`config.mk`:
```
export PLATFORM = asap7
export DESIGN_NAME = fft_128_reorder_flat
export DESIGN_NICKNAME = d
export VERILOG_FILES = /design/src/rtl/fft_128_reorder_if.sv /design/src/rtl/fft_128_reorder.sv /design/src/flat_wrapper.sv
export SDC_FILE = /design/constraint.sdc
export NUM_CORES = 2
export LEC_CHECK = 0
export BUFFER_PORTS_ARGS = -buffer_cell BUFx4_ASAP7_75t_R
export CORE_MARGIN = 1
export CORE_UTILIZATION = 40
export CORNER = WC
export DETAILED_ROUTE_END_ITERATION = 16
export GPL_TIMING_DRIVEN = 0
export PLACE_DENSITY = 0.58
export SYNTH_ARGS = -nofsm -noshare
export SYNTH_HDL_FRONTEND = slang
export SYNTH_SLANG_ARGS = --single-unit
```
`constraint.sdc`:
```
# times in ps, capacitances in fF
create_clock -name clk -period 900 [get_ports clk]
set_input_delay 90 -clock clk [delete_from_list [all_inputs] [get_ports clk]]
set_output_delay 90 -clock clk [all_outputs]
set_load 0.5 [all_outputs]
```
`src/rtl/fft_128_reorder_if.sv`:
```
// Stream interface between the FFT controller output and the reorder stage.
// The master side drives din/din_valid; the slave side drives the reordered stream and status.
interface fft_128_reorder_if #(
   parameter int N_LOG2 = 7,
   parameter int DATA_W = 32
);
   logic [DATA_W-1:0] din;
   logic              din_valid;
   logic [DATA_W-1:0] dout;
   logic              dout_valid;
   logic [N_LOG2-1:0] dout_index;
   logic              frame_done;
   logic              busy;
   logic              drop_err;

   modport master (
      output din,
      output din_valid,
      input  dout,
      input  dout_valid,
      input  dout_index,
      input  frame_done,
      input  busy,
      input  drop_err
   );

   modport slave (
      input  din,
      input  din_valid,
      output dout,
      output dout_valid,
      output dout_index,
      output frame_done,
      output busy,
      output drop_err
   );
endinterface

```
`src/rtl/fft_128_reorder.sv`:
```
// Captures one bit-reversed FFT frame and replays it in natural bin order.
// Optional build macro FFT_REORDER_SHIFT_EN selects fftshift output order (bins N/2..N-1 first).
module fft_128_reorder #(
   parameter int N_LOG2 = 7,
   parameter int DATA_W = 32
) (
   input logic              clk,
   input logic              rst,
   fft_128_reorder_if.slave bus
);

   localparam int N = 1 << N_LOG2;
   localparam logic [N_LOG2-1:0] CNT_LAST   = {N_LOG2{1'b1}};
   localparam logic [N_LOG2-1:0] CNT_ONE    = {{(N_LOG2-1){1'b0}}, 1'b1};
   localparam logic [N_LOG2-1:0] CNT_ZERO   = {N_LOG2{1'b0}};
   localparam logic [N_LOG2-1:0] SHIFT_MASK = {1'b1, {(N_LOG2-1){1'b0}}};
   localparam logic [DATA_W-1:0] DATA_ZERO  = {DATA_W{1'b0}};

   typedef enum logic [0:0] {
      ST_FILL  = 1'b0,
      ST_DRAIN = 1'b1
   } state_t;

   function automatic logic [N_LOG2-1:0] bitrev(input logic [N_LOG2-1:0] a);
      logic [N_LOG2-1:0] r;
      for (int i = 0; i < N_LOG2; i++) begin
         r[i] = a[N_LOG2-1-i];
      end
      return r;
   endfunction

   logic [DATA_W-1:0] mem_r [N];

   state_t            state_r;
   state_t            state_s;
   logic [N_LOG2-1:0] wr_cnt_r;
   logic [N_LOG2-1:0] wr_cnt_s;
   logic [N_LOG2-1:0] rd_cnt_r;
   logic [N_LOG2-1:0] rd_cnt_s;
   logic [N_LOG2-1:0] wr_addr_s;
   logic [N_LOG2-1:0] rd_addr_s;
   logic              wr_en_s;
   logic              rd_en_s;
   logic              drop_s;
   logic              last_rd_s;

   logic [DATA_W-1:0] rd_data_r;
   logic              dout_valid_r;
   logic [N_LOG2-1:0] dout_index_r;
   logic              frame_done_r;
   logic              busy_r;
   logic              drop_err_r;

   // Next-state, counter and strobe decode for the fill/drain sequencer.
   always_comb begin
      state_s   = state_r;
      wr_cnt_s  = wr_cnt_r;
      rd_cnt_s  = rd_cnt_r;
      wr_en_s   = 1'b0;
      rd_en_s   = 1'b0;
      drop_s    = 1'b0;
      last_rd_s = 1'b0;
      wr_addr_s = bitrev(wr_cnt_r);
`ifdef FFT_REORDER_SHIFT_EN
      rd_addr_s = rd_cnt_r ^ SHIFT_MASK;
`else
      rd_addr_s = rd_cnt_r;
`endif
      case (state_r)
         ST_FILL: begin
            if (bus.din_valid) begin
               wr_en_s  = 1'b1;
               wr_cnt_s = wr_cnt_r + CNT_ONE;
               if (wr_cnt_r == CNT_LAST) begin
                  state_s = ST_DRAIN;
               end else begin
                  state_s = ST_FILL;
               end
            end else begin
               state_s = ST_FILL;
            end
         end
         ST_DRAIN: begin
            rd_en_s  = 1'b1;
            rd_cnt_s = rd_cnt_r + CNT_ONE;
            drop_s   = bus.din_valid;
            if (rd_cnt_r == CNT_LAST) begin
               last_rd_s = 1'b1;
               state_s   = ST_FILL;
            end else begin
               state_s = ST_DRAIN;
            end
         end
         default: begin
            state_s  = ST_FILL;
            wr_cnt_s = CNT_ZERO;
            rd_cnt_s = CNT_ZERO;
         end
      endcase
   end

   // Sequencer state and frame counters.
   always_ff @(posedge clk) begin
      if (rst) begin
         state_r  <= ST_FILL;
         wr_cnt_r <= CNT_ZERO;
         rd_cnt_r <= CNT_ZERO;
      end else begin
         state_r  <= state_s;
         wr_cnt_r <= wr_cnt_s;
         rd_cnt_r <= rd_cnt_s;
      end
   end

   // Frame buffer write port; contents are deliberately left unreset so it maps to block RAM.
   always_ff @(posedge clk) begin
      if (wr_en_s && !rst) begin
         mem_r[wr_addr_s] <= bus.din;
      end
   end

   // Registered read port; the output register clears when idle so dout reads 0 outside bursts.
   always_ff @(posedge clk) begin
      if (rst) begin
         rd_data_r <= DATA_ZERO;
      end else if (rd_en_s) begin
         rd_data_r <= mem_r[rd_addr_s];
      end else begin
         rd_data_r <= DATA_ZERO;
      end
   end

   // Output qualifiers aligned with the read data, plus sticky overrun flag.
   always_ff @(posedge clk) begin
      if (rst) begin
         dout_valid_r <= 1'b0;
         dout_index_r <= CNT_ZERO;
         frame_done_r <= 1'b0;
         busy_r       <= 1'b0;
         drop_err_r   <= 1'b0;
      end else begin
         dout_valid_r <= rd_en_s;
         dout_index_r <= rd_en_s ? rd_addr_s : CNT_ZERO;
         frame_done_r <= last_rd_s;
         busy_r       <= (state_s == ST_DRAIN);
         drop_err_r   <= drop_err_r | drop_s;
      end
   end

   assign bus.dout       = rd_data_r;
   assign bus.dout_valid = dout_valid_r;
   assign bus.dout_index = dout_index_r;
   assign bus.frame_done = frame_done_r;
   assign bus.busy       = busy_r;
   assign bus.drop_err   = drop_err_r;

endmodule

```
`src/flat_wrapper.sv`:
```
// flat-port wrapper written by rule: the top's interface ports become plain ports
module fft_128_reorder_flat 
#(
   parameter int N_LOG2 = 7,
   parameter int DATA_W = 32
)
  (clk, rst, bus_din, bus_din_valid, bus_dout, bus_dout_valid, bus_dout_index, bus_frame_done, bus_busy, bus_drop_err);
  fft_128_reorder_if #(.N_LOG2(N_LOG2), .DATA_W(DATA_W)) bus_i ();
  input logic clk;
  input logic rst;
  input wire logic [$bits(bus_i.din)-1:0] bus_din;
  input wire logic [$bits(bus_i.din_valid)-1:0] bus_din_valid;
  output wire logic [$bits(bus_i.dout)-1:0] bus_dout;
  output wire logic [$bits(bus_i.dout_valid)-1:0] bus_dout_valid;
  output wire logic [$bits(bus_i.dout_index)-1:0] bus_dout_index;
  output wire logic [$bits(bus_i.frame_done)-1:0] bus_frame_done;
  output wire logic [$bits(bus_i.busy)-1:0] bus_busy;
  output wire logic [$bits(bus_i.drop_err)-1:0] bus_drop_err;
  assign bus_i.din = bus_din;
  assign bus_i.din_valid = bus_din_valid;
  assign bus_dout = bus_i.dout;
  assign bus_dout_valid = bus_i.dout_valid;
  assign bus_dout_index = bus_i.dout_index;
  assign bus_frame_done = bus_i.frame_done;
  assign bus_busy = bus_i.busy;
  assign bus_drop_err = bus_i.drop_err;
  fft_128_reorder #(.N_LOG2(N_LOG2), .DATA_W(DATA_W)) u_core (.clk(clk), .rst(rst), .bus(bus_i));
endmodule
```
# Word level (Yosys, flattened, before mapping)
# Memories as Yosys holds them, arrays and structs flattened. A register that Yosys moved wholly into a read port is not among the register bits.
# Cells that the tools add are included.
dict set report word_totals {
  out_inout_bits 43
  register_bits 25
  ram_bits 4096
  wordCells 31
  mem_count 1
}
dict set report op_classes {
  n_mux 11
  n_addsub 2
  n_reduce_logical 5
  eq_ne 2
  n_bitwise 3
}
# memory words width read_ports rd_ports_with_merged_regs write_ports line_no
set memory_table {}
lappend memory_table {u_core.mem_r 128 32 1 1 1 fft_128_reorder.sv:32} ;# logic [DATA_W-1:0] mem_r [N];
# cell n
set ops {}
lappend ops {{$add A7 B1 Y7 const B} 2}
lappend ops {{$eq A7 B7 Y1 const B} 2}
lappend ops {{$mux W1} 10}
lappend ops {{$reduce_or A2 Y1} 2}
lappend ops {{$not A1 Y1} 2}
lappend ops {{$pmux W1 S2} 1}
lappend ops {{$reduce_and A2 Y1} 1}
lappend ops {{$logic_and A1 B1 Y1} 1}
lappend ops {{$logic_not A1 Y1} 1}
lappend ops {{$or A1 B1 Y1} 1}

# Logic depth before layout (Yosys ltp)
dict set report depth {
  word_depth 5
  ltp_mapped 12
  depth_no_buf 8
}

# Worst setup path before layout
# OpenSTA, ideal clock, no wires.
dict set report synth_path {
  path_kind {reg-to-reg}
  start {register u_core.rd_cnt_r[0] (netlist: u_core.rd_addr_s[0])}
  end {register u_core.rd_data_r[5] (netlist: u_core.bus.dout[5]), read port of u_core.mem_r}
  setup_slack_ps 355.2
  period_less_slack_ps 544.8
  required_time_ps 870.0
  path_buffers 4
  arrival_ps 514.8
  path_stages_with_launch 12
  path_cell_list {DFFHQNx1 BUFx6f BUFx12f BUFx3 BUFx2 AND2x2 AO21x1 AO22x1 OR3x1 OA211x2 OA33x2 OAI21x1}
}
# element line_no
set synth_rtl {}
lappend synth_rtl {{from (decl)} fft_128_reorder.sv:38} ;# logic [N_LOG2-1:0] rd_cnt_r;
lappend synth_rtl {{from (signal assigned)} fft_128_reorder.sv:111} ;# rd_cnt_r <= rd_cnt_s;
lappend synth_rtl {{to (decl)} fft_128_reorder.sv:47} ;# logic [DATA_W-1:0] rd_data_r;

==> results.toml <==
[run_status]
status = "complete, but fails checks"
violations = "max-slew violations, negative setup slack"

[clock_tree]
cts_tree = "built"
cts.sinks = 4153
h-tree-depth = 4
clockRootBuffer = "BUFx16f"
path_clk_slew_ps = 26
clockBufferDepth = 4
insertion_delay_ps = 216
cts_buffers = 234
postCtsSetupRepairBufs = 0

[run]
timing.max_cap.violations = 0

[global_routing]
gr-usage-all-layers = 0.308
grt_pass1_vias = 184000
grt_max_degree = 26
overflow = 0
grt_pass1_wl_mm = 226

[timing]
fmax_mhz = 974
fin_crit_sh = 1.14
hold_viol = 0
setup_violations = 338
hold_ws_ps = 16.2
clock_skew_ps = 32.5
drv_slew = 1471
fin_crit_ps = 1027
grt_setup_unrepaired = "false"
tightest_slew_ps = 504
setup_slack_ps = -127
slew_headroom = -0.576

[routing]
ant_nets = 0
drtIter0Drc = 10100
avgRoutedWirePerCell_um = 8.40
vias = 273000
viasPerCell = 11.8
drc_errors = 0
drtPass1Iterations = 8
wl_mm = 195

[die]
die_area_sq_mm = 0.00716
die-width_um = 84.6
initial_core_util = 0.401
fp.dieH_um = 84.6
pin_count = 78
fp-row-count = 305
core-area_sq_mm = 0.00680

[yosys]
async_reset_ff_frac = 0
synth_cell_types = 40
synth_area_sq_mm = 0.00273
synth_top_area_cell = "DFFHQNx1"
synthTopCellsByArea = "DFFHQNx1 (44%), AO21x1 (17%), NOR2x1 (13%)"
yosys_warnings = 1
yosys_most_used_dff = "DFFHQNx1"
synth_most_common_cell = "AO21x1"
yosysTopAreaCellShare = 0.444
synth_common_cells = "AO21x1 (5297), DFFHQNx1 (4153), NOR2x1 (4136)"
syn_inst = 21400
yosysSeqAreaShare = 0.444
synth_seq_cells = 4153
avgSynthCellArea_sq_um = 0.127
synth_nets = 21500

[pwr]
pwr-share-clk = 0.453
switching_share = 0.227
leakage_nw = 41900
p_seq_frac = 0.478
internal_power_mw = 7.18
combPwrFrac = 0.068
p_switching_mw = 2.12
power_density_mw_per_mm2 = 3180
ir_drop_v = 0.00264

[final_layout]
antenna_cells = 0
syn_to_final_growth_pct = 7.64
fillCellCount = 33900
final_area_sq_mm = 0.00294
drive_gt1_frac = 0.239
nNetsFinal = 22000
final_util = 0.432

[worst_setup_path]
critical_path_arrival_ps = 1189
critPathKind = "reg -> reg"
end_kind = "flip-flop"
r2r-end = "u_core.bus.dout[29]$_SDFF_PP0_"
cp.required_ps = 1062
cp-start-kind = "flip-flop"
ff2ff_setup_slack_ps = -127
r2r_cells = 8
timing.rr.start = "u_core.rd_addr_s[3]$_SDFFE_PP0P_"
critPathMaxFanout = 10

[place]
gp_congestion = 0.869
port_buffers = 45
placed_cell_area_sq_mm = 0.00279
place_hpwl_mm = 134

[hold_path]
hold_depth = 3
min_to = "u_core.mem_r[124][23]$_DFFE_PP_"
hold_path.class = "in -> reg"
hp-start = "bus_din[23]"
cells by family (layout without fill, tap and decap cells):
group,after synthesis,count (layout),share of synthesized area
flip-flops,4153,4153,0.444
AND/OR/NAND/NOR,7033,7033,0.227
XOR/XNOR,7,7,0.000411
AO/OA/AOI/OAI,7154,7154,0.255
buffers and inverters,3068,3787,0.0741
timing repair:
action                                  4_1_cts  5_1_grt
hold buffers                                133        2
pin swaps                                     0        0
endpoints found under the hold margin       961       20
gates resized for setup                      93       71
endpoints found under the setup margin       31       25
critical path, cell delays in order (launching register included):
cell	delay (ps)
DFFHQNx1	82
BUFx2	59
BUFx2	107
BUFx2	175
BUFx2	174
AND3x1	114
NOR2x1	61
OAI21x1	58
OA22x2	72
cell type report:
| class | instances | area [sq um] | share of cell area |
|---|---|---|---|
| clock inverters | 45 | 5.72 | 0.00195 |
| flip-flops and latches | 4153 | 1210 | 0.412 |
| clock buffers | 382 | 128 | 0.0435 |
| well taps | 1070 | 31.2 | 0.0106 |
| plain buffers | 2101 | 162 | 0.0551 |
| inverters | 956 | 41.9 | 0.0142 |
| multi-input cells | 14200 | 1320 | 0.448 |
| repair buffers | 303 | 42.2 | 0.0144 |
power by group through the flow:
stage                     registers, mW  logic (mW)  clock network, mW
after floorplan                    4.60       0.418                  0
after global placement             4.61       0.572                  0
after detailed placement           4.61       0.578                  0
after CTS                          4.47       0.590               4.10
after global routing               4.47       0.616               4.23
final                              4.47       0.638               4.23
worst max path at each step:
stage | depth (start not counted) | startpoint | to
3_3_place_gp | 10 | u_core.rd_addr_s[0]$_SDFFE_PP0P_ | u_core.bus.dout[3]$_SDFF_PP0_
3_5_place_dp | 10 | u_core.rd_addr_s[0]$_SDFFE_PP0P_ | u_core.bus.dout[3]$_SDFF_PP0_
5_1_grt | 11 | u_core.rd_addr_s[1]$_SDFFE_PP0P_ | u_core.bus.dout[9]$_SDFF_PP0_
6_report | 8 | u_core.rd_addr_s[3]$_SDFFE_PP0P_ | u_core.bus.dout[29]$_SDFF_PP0_
4_1_cts | 10 | u_core.rd_addr_s[0]$_SDFFE_PP0P_ | u_core.bus.dout[3]$_SDFF_PP0_
2_1_floorplan | 11 | u_core.rd_addr_s[0]$_SDFFE_PP0P_ | u_core.bus.dout[5]$_SDFF_PP0_
layer usage:
layer  routed length (um)  track usage  part of all wire
M2                  44800        0.496              0.23
M3                  69800        0.478              0.36
M4                  46900        0.312              0.24
M5                  23200        0.211              0.12
M6                   7620       0.0785             0.039
M7                   2500       0.0285             0.013
cells in the final DEF (no fill, tap or decap), types with 18 or more instances in the layout:
master	n
AO21x1	5297
DFFHQNx1	4153
NOR2x1	4136
BUFx2	1775
AND2x2	1136
NAND2x1	967
OA211x2	961
INVx1	953
BUFx3	453
OR3x1	403
AO22x1	283
BUFx24	238
AND3x1	193
AO221x1	170
OA21x2	115
OAI21x1	110
OR2x2	85
BUFx10	70
BUFx4f	64
OR4x1	53
BUFx12f	51
BUFx4	50
AO222x2	45
AOI211x1	43
NOR2x2	40
OA33x2	37
BUFx6f	33
BUFx12	30
INVx3	23
AOI22x1	22
BUFx16f	21
AOI21x1	18
flip-flops by register name, summed over array words and instances, names as in the netlist:
signal	count
u_core.bus.frame_done	1
u_core.bus.dout	32
u_core.bus.busy	1
u_core.bus.drop_err	1
u_core.wr_cnt_r	7
u_core.bus.dout_valid	1
u_core.rd_addr_s	7
u_core.bus.dout_index	7
u_core.mem_r	4096
per-stage QoR:
step	instances	setup TNS [ps]	power, mW	setup WS (ps)
after floorplan	21400	0	5.02	355
after global placement	22500	-2628	5.18	-142
after detailed placement	22600	-1722	5.19	-141
after CTS	23200	-15.3	9.16	-15.3
after global routing	23200	0	9.32	0.265
final	23200	-7556	9.34	-127
Power figures use the tool's default switching activity.
